[config.mk]
export PLATFORM = asap7
export DESIGN_NAME = regfile_write_arbiter
export DESIGN_NICKNAME = d
export VERILOG_FILES = /design/src/rtl/regfile_pkg.sv /design/src/rtl/rr_priority_pick.sv /design/src/rtl/regfile_write_arbiter.sv
export SDC_FILE = /design/constraint.sdc
export NUM_CORES = 1
export LEC_CHECK = 0
export BUFFER_PORTS_ARGS = -buffer_cell BUFx2_ASAP7_75t_R
export CAP_MARGIN = 20
export CORE_MARGIN = 0.75
export CORE_UTILIZATION = 45
export CORNER = BC
export CTS_BUF_LIST = BUFx8_ASAP7_75t_R
export CTS_CLUSTER_DIAMETER = 20
export DETAILED_ROUTE_END_ITERATION = 12
export PLACE_DENSITY = 0.85
export SETUP_SLACK_MARGIN = 40.0
export SKIP_CTS_REPAIR_TIMING = 1
export SYNTH_ARGS = -nofsm -noshare
export SYNTH_HDL_FRONTEND = slang
export SYNTH_SLANG_ARGS = --single-unit
[constraint.sdc]
# times in ps, capacitances in fF
create_clock -name clock -period 290 [get_ports clock]
set_input_delay 58 -clock clock [delete_from_list [all_inputs] [get_ports clock]]
set_output_delay 58 -clock clock [all_outputs]
set_load 3 [all_outputs]
[src/rtl/regfile_pkg.sv]
// Shared definitions for the register-file write path: geometry constants,
// the write-arbiter state encoding and the address-to-strobe decode.
package regfile_pkg;

    localparam int REG_COUNT  = 32;
    localparam int REG_ADDR_W = 5;
    localparam int REG_DATA_W = 32;

    typedef enum logic [0:0] {
        ARB_IDLE  = 1'b0,
        ARB_CLEAR = 1'b1
    } arb_state_t;

    // Register 0 is hard-wired to zero, so address 0 never produces a strobe.
    function automatic logic [REG_COUNT-1:0] reg_decode(input logic [REG_ADDR_W-1:0] addr);
        logic [REG_COUNT-1:0] onehot;
        onehot = '0;
        if (addr != '0) begin
            onehot[addr] = 1'b1;
        end
        return onehot;
    endfunction

endpackage

[src/rtl/rr_priority_pick.sv]
// Combinational round-robin pick: first asserted request scanning upward from
// i_ptr with wrap-around, returned both one-hot and as an index.
module rr_priority_pick #(
    parameter int NUM_REQ = 3,
    parameter int ID_W    = 2
) (
    input  logic [NUM_REQ-1:0] i_req,
    input  logic [ID_W-1:0]    i_ptr,
    output logic [NUM_REQ-1:0] o_grant,
    output logic [ID_W-1:0]    o_idx,
    output logic               o_any
);

    int w_pos;

    always_comb begin
        o_grant = '0;
        o_idx   = '0;
        o_any   = 1'b0;
        w_pos   = 0;
        for (int off = 0; off < NUM_REQ; off++) begin
            w_pos = int'(i_ptr) + off;
            if (w_pos >= NUM_REQ) begin
                w_pos = w_pos - NUM_REQ;
            end
            if (!o_any && i_req[w_pos]) begin
                o_grant[w_pos] = 1'b1;
                o_idx          = ID_W'(w_pos);
                o_any          = 1'b1;
            end
        end
    end

endmodule

[src/rtl/regfile_write_arbiter.sv]
// Single write port of the 32x32 register file: round-robin arbitration of the
// write-back sources, strobe decode, and a sequenced clear of registers 1..31.
// Optional per-requester grant counters: define REGFILE_ARB_GRANT_COUNT_EN.
module regfile_write_arbiter
    import regfile_pkg::*;
#(
    parameter int NUM_REQ = 3,
    parameter int ID_W    = 2,
    parameter int DATA_W  = REG_DATA_W
) (
    input  logic                          clock,
    input  logic                          reset,
    input  logic [NUM_REQ-1:0]            req_valid,
    input  logic [NUM_REQ*REG_ADDR_W-1:0] req_addr,
    input  logic [NUM_REQ*DATA_W-1:0]     req_data,
    output logic [NUM_REQ-1:0]            req_ready,
    input  logic                          clear_req,
    output logic                          clear_busy,
    output logic [REG_COUNT-1:0]          wr_en,
    output logic [DATA_W-1:0]             wr_data,
    output logic                          grant_valid,
    output logic [ID_W-1:0]               grant_id
`ifdef REGFILE_ARB_GRANT_COUNT_EN
    ,
    output logic [NUM_REQ*16-1:0]         grant_count
`endif
);

    localparam logic [REG_ADDR_W-1:0] CLR_FIRST = REG_ADDR_W'(1);
    localparam logic [REG_ADDR_W-1:0] CLR_LAST  = REG_ADDR_W'(REG_COUNT - 1);

    arb_state_t             r_state;
    arb_state_t             w_state_nxt;
    logic [ID_W-1:0]        r_rr_ptr;
    logic [ID_W-1:0]        w_rr_ptr_nxt;
    logic [REG_ADDR_W-1:0]  r_clr_cnt;
    logic [REG_ADDR_W-1:0]  w_clr_cnt_nxt;
    logic [REG_COUNT-1:0]   r_wr_en;
    logic [REG_COUNT-1:0]   w_wr_en_nxt;
    logic [DATA_W-1:0]      r_wr_data;
    logic [DATA_W-1:0]      w_wr_data_nxt;
    logic                   r_grant_valid;
    logic                   w_grant_valid_nxt;
    logic [ID_W-1:0]        r_grant_id;
    logic [ID_W-1:0]        w_grant_id_nxt;

    logic [NUM_REQ-1:0]     w_pick_grant;
    logic [ID_W-1:0]        w_pick_idx;
    logic                   w_pick_any;
    logic                   w_arb_en;
    logic                   w_xfer;
    logic [REG_ADDR_W-1:0]  w_win_addr;
    logic [DATA_W-1:0]      w_win_data;

    rr_priority_pick #(
        .NUM_REQ (NUM_REQ),
        .ID_W    (ID_W)
    ) u_pick (
        .i_req   (req_valid),
        .i_ptr   (r_rr_ptr),
        .o_grant (w_pick_grant),
        .o_idx   (w_pick_idx),
        .o_any   (w_pick_any)
    );

    // A pending clear outranks every writer in the same cycle.
    assign w_arb_en  = !reset && (r_state == ARB_IDLE) && !clear_req;
    assign req_ready = w_arb_en ? w_pick_grant : '0;
    assign w_xfer    = w_arb_en && w_pick_any;

    always_comb begin
        w_win_addr = '0;
        w_win_data = '0;
        for (int i = 0; i < NUM_REQ; i++) begin
            if (w_pick_grant[i]) begin
                w_win_addr = req_addr[i*REG_ADDR_W +: REG_ADDR_W];
                w_win_data = req_data[i*DATA_W +: DATA_W];
            end
        end
    end

    always_ff @(posedge clock) begin
        if (reset) begin
            r_state       <= ARB_IDLE;
            r_rr_ptr      <= '0;
            r_clr_cnt     <= CLR_FIRST;
            r_wr_en       <= '0;
            r_wr_data     <= '0;
            r_grant_valid <= 1'b0;
            r_grant_id    <= '0;
        end else begin
            r_state       <= w_state_nxt;
            r_rr_ptr      <= w_rr_ptr_nxt;
            r_clr_cnt     <= w_clr_cnt_nxt;
            r_wr_en       <= w_wr_en_nxt;
            r_wr_data     <= w_wr_data_nxt;
            r_grant_valid <= w_grant_valid_nxt;
            r_grant_id    <= w_grant_id_nxt;
        end
    end

    always_comb begin
        w_state_nxt   = r_state;
        w_rr_ptr_nxt  = r_rr_ptr;
        w_clr_cnt_nxt = r_clr_cnt;
        case (r_state)
            ARB_IDLE: begin
                if (clear_req) begin
                    w_state_nxt = ARB_CLEAR;
                end else if (w_xfer) begin
                    if (w_pick_idx == ID_W'(NUM_REQ - 1)) begin
                        w_rr_ptr_nxt = '0;
                    end else begin
                        w_rr_ptr_nxt = w_pick_idx + 1'b1;
                    end
                end
            end
            ARB_CLEAR: begin
                if (r_clr_cnt == CLR_LAST) begin
                    w_state_nxt   = ARB_IDLE;
                    w_clr_cnt_nxt = CLR_FIRST;
                end else begin
                    w_clr_cnt_nxt = r_clr_cnt + 1'b1;
                end
            end
            default: begin
                w_state_nxt = ARB_IDLE;
            end
        endcase
    end

    // The clear strobe is staged one step ahead so that while in CLEAR the
    // visible wr_en always equals one-hot(counter) alongside clear_busy.
    always_comb begin
        w_wr_en_nxt       = '0;
        w_wr_data_nxt     = r_wr_data;
        w_grant_valid_nxt = 1'b0;
        w_grant_id_nxt    = r_grant_id;
        case (r_state)
            ARB_IDLE: begin
                if (clear_req) begin
                    w_wr_en_nxt   = reg_decode(r_clr_cnt);
                    w_wr_data_nxt = '0;
                end else if (w_xfer) begin
                    w_wr_en_nxt       = reg_decode(w_win_addr);
                    w_wr_data_nxt     = w_win_data;
                    w_grant_valid_nxt = 1'b1;
                    w_grant_id_nxt    = w_pick_idx;
                end
            end
            ARB_CLEAR: begin
                if (r_clr_cnt != CLR_LAST) begin
                    w_wr_en_nxt   = reg_decode(r_clr_cnt + 1'b1);
                    w_wr_data_nxt = '0;
                end
            end
            default: begin
                w_wr_en_nxt = '0;
            end
        endcase
    end

    assign clear_busy  = (r_state == ARB_CLEAR);
    assign wr_en       = r_wr_en;
    assign wr_data     = r_wr_data;
    assign grant_valid = r_grant_valid;
    assign grant_id    = r_grant_id;

`ifdef REGFILE_ARB_GRANT_COUNT_EN
    logic [15:0] r_grant_cnt [NUM_REQ];

    always_ff @(posedge clock) begin
        for (int i = 0; i < NUM_REQ; i++) begin
            if (reset) begin
                r_grant_cnt[i] <= '0;
            end else if (req_valid[i] && req_ready[i] && (r_grant_cnt[i] != 16'hFFFF)) begin
                r_grant_cnt[i] <= r_grant_cnt[i] + 16'd1;
            end
        end
    end

    for (genvar g = 0; g < NUM_REQ; g++) begin : g_cnt_out
        assign grant_count[g*16 +: 16] = r_grant_cnt[g];
    end
`else
    // Without grant counters the transfer statistics are simply not kept.
`endif

endmodule
==> results.json, run 1 <==
{
  "outcome": "completed",
  "grt_pass1_vias": 5140,
  "h-tree-depth": 3,
  "io_buffers": 186,
  "end_kind": "flip-flop",
  "period_needed_ps": 253,
  "clk_path_buf_depth": 2,
  "synth-seq-area-share_pct": 34.9,
  "root_buffer": "BUFx8",
  "ys.flop_type": "DFFHQNx1",
  "pwr-share-comb_pct": 23.8,
  "die_h_um": 13.1,
  "via_per_inst": 6.92,
  "worstSetupPathType": "reg2reg",
  "cellLeakagePower_nw": 48.4,
  "syn2layout_area_growth_pct": 29.3,
  "clkPwrFrac_pct": 32.1,
  "io_pins": 188,
  "hold_viol": 0,
  "diodes": 0,
  "yosysUniqueCellTypes": 34,
  "maxSlewViolCount": 0,
  "cp_common_cell": "BUFx3",
  "finalWirelength_um": 1480,
  "rsz0062_at_grt": "true",
  "max_cap_viol_count": 0,
  "cts.clk_slew.worst_paths_ps": 12,
  "critical_path_peak_fanout": 8,
  "path_cells": "INVx3, OR3x2, AND3x4, BUFx3, BUFx3, AOI221x1, AND5x1, AO221x1, AND3x2",
  "coreArea_um2": 132,
  "min_from": "reset",
  "internal_power_w": 0.000654,
  "ir_drop_mv": 4.42,
  "p_sw_share_pct": 27.8,
  "final_antenna_net_count": 0,
  "worst_path_max_delay_cell": "DFFHQNx2",
  "worstMarginPinSlew_ps": 75.8,
  "clkSinkCount": 73,
  "slew_headroom_pct": 76.3,
  "ys_seq_elements": 73,
  "final_layout_size_suffix_gt1_share_pct": 48.1,
  "grt_max_degree": 62,
  "layout.nets": 805,
  "grt_pass1_wl_um": 2300,
  "dieArea_um2": 173,
  "netlist_area_um2": 61.0,
  "seqPwrFrac_pct": 44.1,
  "cts_made_buffers": 9,
  "synth_fp_nets": 623,
  "syn_inst": 506,
  "p_per_area_mw_per_mm2": 11500,
  "cp.arrival_ps": 286,
  "tns_ps": 0,
  "grt_util_all_layers_pct": 10.1,
  "synth_warnings": 1,
  "clk_latency_ps": 40,
  "cts_tree": "built",
  "drc": 0,
  "regToRegStartpoint": "r_rr_ptr[1]",
  "fp.dieW_um": 13.1,
  "power_w": 0.000905,
  "initial_core_util_pct": 46.3,
  "syn_area_per_cell_um2": 0.121,
  "async_flop_share_pct": 0,
  "drt_first_pass_iters": 4,
  "start_kind": "flip-flop",
  "gp_routability_congestion": 0.595,
  "p_switching_w": 0.000251,
  "min_path_type": "in2reg",
  "critPathMaxStageDelay_ps": 50,
  "crit_start": "r_rr_ptr[1]",
  "clock.fmax_ghz": 3.95,
  "hpwl_um": 1150,
  "wire_per_inst_um": 1.90,
  "drt-initial-drc-count": 105,
  "overflow": 0,
  "std_cell_rows": 42,
  "vias": 5378,
  "post-route-period-util_pct": 87.2,
  "setup_viol": 0,
  "fin_skew_ps": 2.33,
  "required_ps": 323
}
==> flip-flops by register name, summed over array words and instances (netlist names) <==
| register | cells |
|---|---|
| wr_en | 31 |
| clear_busy | 1 |
| r_clr_cnt | 5 |
| grant_id | 1 |
| wr_data | 32 |
| r_rr_ptr | 2 |
| grant_valid | 1 |
==> cells in the mapped netlist (all sizes together) (3+ instances only) <==
library cell	count	area share, %
AO21	53	7.6
AO32	14	2.7
OA222	3	0.86
AND4	8	1.3
AND2	56	8.0
BUF	37	4.7
AND3	35	5.1
INV	90	6.6
AND5	4	0.76
AO222	4	1.1
AO22	69	15
NAND2	4	0.57
OA21	17	2.8
AO221	5	1.2
DFFHQN	73	35
OAI21	3	0.57
OA211	12	2.3
OR3	7	1.1
==> per-stage QoR <==
step	util, %	std cells	worst slack [ps]	instance area, um^2	hold WS [ps]
6_report	59.9	777	37.0	78.9	33.7
5_1_grt	59.9	777	32.1	78.9	31.7
4_1_cts	58.5	763	6.81	77.0	31.7
3_5_place_dp	56.9	747	22.4	75.0	53.4
3_3_place_gp	56.9	747	27.8	75.0	53.2
2_1_floorplan	-	506	41.6	61.0	57.7
==> layout by cell type, fill, tap and decap left out, types with 8 or more instances in the layout <==
cell type | Yosys | layout
BUFx2 | 33 | 184
INVx1 | 86 | 87
DFFHQNx1 | 73 | 72
AO22x1 | 68 | 68
AND2x2 | 56 | 55
AO21x1 | 53 | 53
AND3x1 | 31 | 31
BUFx3 | 2 | 18
OA21x2 | 17 | 17
AO32x1 | 14 | 14
OA211x2 | 12 | 12
BUFx8 | 0 | 9
AND4x1 | 8 | 8
==> layer usage <==
layer  up-vias  track usage [%]  share of wire (%)  wire, um
M6           0                0                  0         0
M4          96             5.80                 17       244
M2        2635             20.4                 32       468
M7           -                0                  0         0
M3         485             19.1                 47       690
M1        2160                -                  -         -
M5           2             4.69                5.1        75
==> kinds of logic (layout without fill, tap and decap cells) <==
group	after synthesis	count (layout)	share of synthesized area (%)
buffers and inverters	127	314	11.3
other	1	1	0.0717
AO/OA/AOI/OAI	184	184	35.3
flip-flops	73	73	34.9
AND/OR/NAND/NOR	119	119	17.9
XOR/XNOR	2	2	0.526
==> worst max-delay path: cells and delay by family (launching register included) <==
family                 cells  cell delay [ps]
AOI/OAI and AO/OA          2               47
buffers and inverters      3               37
DFF                        1               50
and+or+nand+nor            4              109
==> power by group through the flow <==
| stage | registers (W) | clock network, W | logic, W |
|---|---|---|---|
| after global placement | 0.000411 | 0 | 0.000196 |
| after global routing | 0.000399 | 0.000306 | 0.000223 |
| final | 0.000399 | 0.000291 | 0.000215 |
| after floorplan | 0.000410 | 0 | 0.000149 |
| after CTS | 0.000399 | 0.000295 | 0.000200 |
| after detailed placement | 0.000411 | 0 | 0.000199 |
==> final cells by class <==
class | instances | area [um^2]
inverters | 90 | 4.04
fillers | 681 | 52.8
clock inverters | 7 | 0.467
repair buffers | 208 | 16.0
tie cells | 1 | 0.0437
multi-input cells | 305 | 33.0
well taps | 84 | 2.45
clock buffers | 9 | 1.57
flip-flops and latches | 73 | 21.3
==> worst paths after layout <==
kind / end / slack (ps) / depth (start not counted)
setup reg to reg: wr_en[20] / 37 / 9
hold / removal: r_clr_cnt[0] / 34 / 2
hold reg to reg: grant_id[1] / 54 / 3
setup / recovery: wr_en[20] / 37 / 9
(Power assumes the default switching activity.)
==> run 2: changes to the inputs <==
--- a/config.mk
+++ b/config.mk
@@ -7,6 +7,7 @@
 export LEC_CHECK = 0
 export BUFFER_PORTS_ARGS = -buffer_cell BUFx2_ASAP7_75t_R
 export CAP_MARGIN = 20
+export CORE_ASPECT_RATIO = 1.25
 export CORE_MARGIN = 0.75
 export CORE_UTILIZATION = 45
 export CORNER = BC
==> results.json, run 2 (synthesis results as in run 1) <==
{
  "period_needed_ps": 254,
  "root_buffer": "BUFx8",
  "gp_routability_congestion": 0.610,
  "initial_core_util_pct": 46.4,
  "rsz0062_at_grt": "true",
  "drt-initial-drc-count": 205,
  "diodes": 0,
  "r2r_slack_ps": 36,
  "end_kind": "output port",
  "dr_wl_m3_um": 737,
  "drc": 0,
  "cp.arrival_ps": 196,
  "worst_path_max_delay_cell": "DFFHQNx1",
  "largest_reg_flops": 32,
  "outcome": "completed",
  "path_cells": "INVx2, OR3x2, AND3x4, BUFx12f, AND2x4, BUFx6f",
  "tns_ps": 0,
  "top_layer": "M5",
  "final_layout_size_suffix_gt1_share_pct": 49.4,
  "min_path_type": "in2reg",
  "hpwl_um": 1180,
  "max_cap_viol_count": 0,
  "std_cell_rows": 47,
  "wl_m2_um": 501,
  "grt_util_all_layers_pct": 10.2,
  "clk_path_buf_depth": 2,
  "dr_wl_m4_um": 224,
  "required_ps": 232,
  "setup_viol": 0,
  "worstMarginPinSlew_ps": 73.5,
  "vias": 5442,
  "cts_made_buffers": 9,
  "syn2layout_area_growth_pct": 33.2,
  "critPathMaxStageDelay_ps": 42,
  "min_to": "r_clr_cnt[0]",
  "finalWirelength_um": 1540,
  "coreArea_um2": 132,
  "start_kind": "flip-flop",
  "holdWs_ps": 32.8,
  "grt_pass1_wl_um": 2290,
  "critical_path_peak_fanout": 6,
  "maxSlewViolCount": 0,
  "grt_max_degree": 62,
  "cts.clk_slew.worst_paths_ps": 13,
  "io_pins": 188,
  "regToRegStartpoint": "r_rr_ptr[0]",
  "overflow": 0,
  "p_per_area_mw_per_mm2": 11700,
  "fin_skew_ps": 3.15,
  "cts_tree": "built",
  "die_h_um": 14.5,
  "worstSetupPathType": "reg2out",
  "h-tree-depth": 3,
  "mostFrequentLayoutCells": "BUFx2 (184), INVx1 (84), DFFHQNx1 (72)",
  "slew_headroom_pct": 77.0,
  "final_antenna_net_count": 0,
  "ir_drop_mv": 5.03,
  "fp.dieW_um": 11.9,
  "post-route-period-util_pct": 87.5,
  "io_buffers": 186,
  "hold_viol": 0,
  "wire_per_inst_um": 1.93,
  "mostFrequentLayoutCell": "BUFx2",
  "dieArea_um2": 173,
  "clk_latency_ps": 42,
  "worstRegToRegCells": 8,
  "drt_first_pass_iters": 4,
  "layout.nets": 817,
  "clkSinkCount": 73,
  "cellLeakagePower_nw": 50.0,
  "grt_pass1_vias": 5082,
  "via_per_inst": 6.81,
  "holdPathStages": 2,
  "clock.fmax_ghz": 3.94,
  "r2r-end": "wr_en[29]",
  "min_from": "reset"
}
[run 2: cell types whose count changed in the layout (fill, tap and decap cells not counted), sizes merged]
cell and change:
CKINVDC +3, INV -2, BUF +11
[run 2: worst max-delay path: cells and delay by family, from the launching register on]
family	cells	cell delay, ps
simple gates	3	69
flops	1	42
buf+inv	3	39
[run 2: through the flow]
step	util [%]	cell area (um^2)	total power, W	worst slack (ps)	std cells
6_report	61.8	81.3	0.000951	36.4	799
5_1_grt	61.8	81.3	0.000973	32.8	799
3_5_place_dp	57.2	75.3	0.000611	20.1	757
3_3_place_gp	57.2	75.3	0.000607	24.0	757
4_1_cts	59.5	78.3	0.000930	9.53	773
2_1_floorplan	-	61.0	0.000559	41.6	506
[run 2: how the worst max path moves through the flow]
| stage | from | end | cells past startpoint |
|---|---|---|---|
| global route | r_rr_ptr[1] | req_ready[0] | 6 |
| CTS | r_rr_ptr[0] | req_ready[0] | 6 |
| global placement | req_valid[2] | wr_en[29] | 8 |
| finish | r_rr_ptr[0] | req_ready[0] | 6 |
| floorplan | clear_req | req_ready[2] | 7 |
| detailed placement | req_valid[2] | wr_en[29] | 8 |
[run 2: final cells by class]
class,instances,area [um^2]
Sequential cell,73,21.3
Inverter,90,4.10
Timing Repair Buffer,219,17.1
Multi-Input combinational cell,305,33.0
Fill cell,627,50.3
Tap cell,94,2.74
Timing Repair inverter,1,0.0583
Clock inverter,7,1.37
Tie cell,1,0.0437
Clock buffer,9,1.57
[run 2: layer usage]
layer,global-route usage (%),up-vias
M7,0,-
M6,0,0
M5,4.32,0
M4,5.14,79
M3,19.8,473
M2,20.9,2706
M1,-,2184
[run 2: where the power goes]
part | switching, W | total, W | internal (W)
registers | 0.00000572 | 0.000398 | 0.000393
logic | 0.000107 | 0.000222 | 0.000115
clock network | 0.000170 | 0.000330 | 0.000160
==> run 3: changes to the inputs <==
--- a/config.mk
+++ b/config.mk
@@ -8,13 +8,14 @@
 export BUFFER_PORTS_ARGS = -buffer_cell BUFx2_ASAP7_75t_R
 export CAP_MARGIN = 20
 export CORE_ASPECT_RATIO = 1.25
-export CORE_MARGIN = 0.75
+export CORE_MARGIN = 0.5
 export CORE_UTILIZATION = 45
 export CORNER = BC
 export CTS_BUF_LIST = BUFx8_ASAP7_75t_R
 export CTS_CLUSTER_DIAMETER = 20
 export DETAILED_ROUTE_END_ITERATION = 12
 export PLACE_DENSITY = 0.85
+export REMOVE_ABC_BUFFERS = 1
 export SETUP_SLACK_MARGIN = 40.0
 export SKIP_CTS_REPAIR_TIMING = 1
 export SYNTH_ARGS = -nofsm -noshare
==> results.json, run 3 (synthesis results as in run 1) <==
{
  "syn2layout_area_growth_pct": 31.2,
  "post-route-period-util_pct": 88.7,
  "worstSetupPathType": "reg2out",
  "initial_core_util_pct": 45.4,
  "finalWirelength_um": 1450,
  "largest_reg_flops": 32,
  "p_per_area_mw_per_mm2": 11500,
  "min_path_type": "in2reg",
  "tns_ps": 0,
  "root_buffer": "BUFx8",
  "clk_latency_ps": 40,
  "critical_path_peak_fanout": 7,
  "std_cell_rows": 48,
  "final_layout_size_suffix_gt1_share_pct": 48.9,
  "io_pins": 188,
  "diodes": 0,
  "r2r-end": "wr_en[29]",
  "via_per_inst": 6.76,
  "mostFrequentLayoutCell": "BUFx2",
  "cts_made_buffers": 9,
  "fill_cells": 678,
  "h-tree-depth": 3,
  "start_kind": "flip-flop",
  "crit_family": "simple AND/OR/NAND/NOR gates",
  "clock.fmax_ghz": 3.89,
  "ir_drop_mv": 4.64,
  "post_layout_nonfiller_instances": 796,
  "grt_pass1_wl_um": 2190,
  "hpwl_um": 1120,
  "cts.clk_slew.worst_paths_ps": 12,
  "fin_skew_ps": 2.24,
  "maxSlewViolCount": 0,
  "drt_first_pass_iters": 4,
  "grt_max_degree": 62,
  "outcome": "completed",
  "worstMarginPinSlew_ps": 76.3,
  "grt_util_all_layers_pct": 10.4,
  "slew_headroom_pct": 76.2,
  "max_cap_viol_count": 0,
  "drt-initial-drc-count": 138,
  "regToRegStartpoint": "r_rr_ptr[0]",
  "worst_path_max_delay_cell": "DFFHQNx1",
  "period_needed_ps": 257,
  "final_antenna_net_count": 0,
  "power_w": 0.000923,
  "end_kind": "output port",
  "die_h_um": 14.0,
  "multi_input_area_um2": 33.0,
  "overflow": 0,
  "coreArea_um2": 134,
  "cp.arrival_ps": 199,
  "mostFrequentLayoutCells": "BUFx2 (185), INVx1 (85), DFFHQNx1 (72)",
  "wire_per_inst_um": 1.83,
  "path_depth": 6,
  "cts_tree": "built",
  "layout.nets": 812,
  "required_ps": 232,
  "crit_start": "r_rr_ptr[0]",
  "drc": 0,
  "grt_pass1_vias": 5167,
  "worstRegToRegCells": 8,
  "clkSinkCount": 73,
  "gp_routability_congestion": 0.610,
  "path_cells": "BUFx3, OR3x2, AND3x4, BUFx12f, AND2x4, BUFx6f",
  "endpoint": "req_ready[0]",
  "holdWs_ps": 33.8,
  "regArea_um2": 21.3,
  "dieArea_um2": 160,
  "rsz0062_at_grt": "true",
  "setup_viol": 0,
  "cellLeakagePower_nw": 49.2,
  "clk_path_buf_depth": 2,
  "r2r_slack_ps": 43,
  "hold_viol": 0,
  "dpl.cell_count": 760,
  "critPathBufInv": 3,
  "fp.dieW_um": 11.4,
  "io_buffers": 186,
  "critPathMaxStageDelay_ps": 44,
  "vias": 5384,
  "holdPathStages": 2
}
[run 3: changes by cell type in the layout (fill, tap and decap cells not counted)]
cell | before | now
BUFx3 | 27 | 22
INVx3 | 2 | 5
BUFx6f | 4 | 2
CKINVDCx5p33 | 2 | 0
INVx4 | 3 | 1
BUFx2 | 184 | 185
BUFx4f | 0 | 1
BUFx5 | 0 | 1
CKINVDCx6p67 | 1 | 0
INVx1 | 84 | 85
[run 3: cell type report]
type,instances,share of cell area [%]
tie,1,0.0547
inverter,90,5.08
clock inverter,7,0.692
sequential,73,26.6
tap,96,3.50
multi-input combinational,305,41.3
clock buffer,9,1.97
timing repair buffer,215,20.8
[run 3: how the worst min path moves through the flow]
stage / from / endpoint / slack, ps
2_1_floorplan: reset / r_clr_cnt[0] / 60
3_3_place_gp: grant_id[1] / grant_id[1] / 56
3_5_place_dp: grant_id[1] / grant_id[1] / 56
4_1_cts: reset / r_clr_cnt[0] / 33
5_1_grt: reset / r_clr_cnt[0] / 33
6_report: reset / r_clr_cnt[0] / 34
[run 3: stage by stage]
stage          setup slack (ps)  area (um^2)  utilization [%]
2_1_floorplan             -46.2         58.1                -
3_3_place_gp               23.2         75.5             56.2
3_5_place_dp               18.7         75.5             56.2
4_1_cts                    10.9         77.6             57.7
5_1_grt                    29.2         80.0             59.5
6_report                   32.9         80.0             59.5
[run 3: power by group]
group / switching [W] / leakage [nW] / internal [W]
registers: 0.00000568 / 12.0 / 0.000393
logic: 0.000105 / 35.4 / 0.000113
clock network: 0.000152 / 1.76 / 0.000153
[run 3: per-layer routing]
layer | vias to the layer above | share of wire [%] | routed length, um | track usage [%]
M5 | 0 | 5.1 | 74 | 4.04
M1 | 2174 | - | - | -
M4 | 102 | 13 | 190 | 5.66
M2 | 2649 | 31 | 454 | 18.6
M3 | 459 | 50 | 733 | 22.2
M6 | 0 | 0 | 0 | 0
M7 | - | 0 | 0 | 0
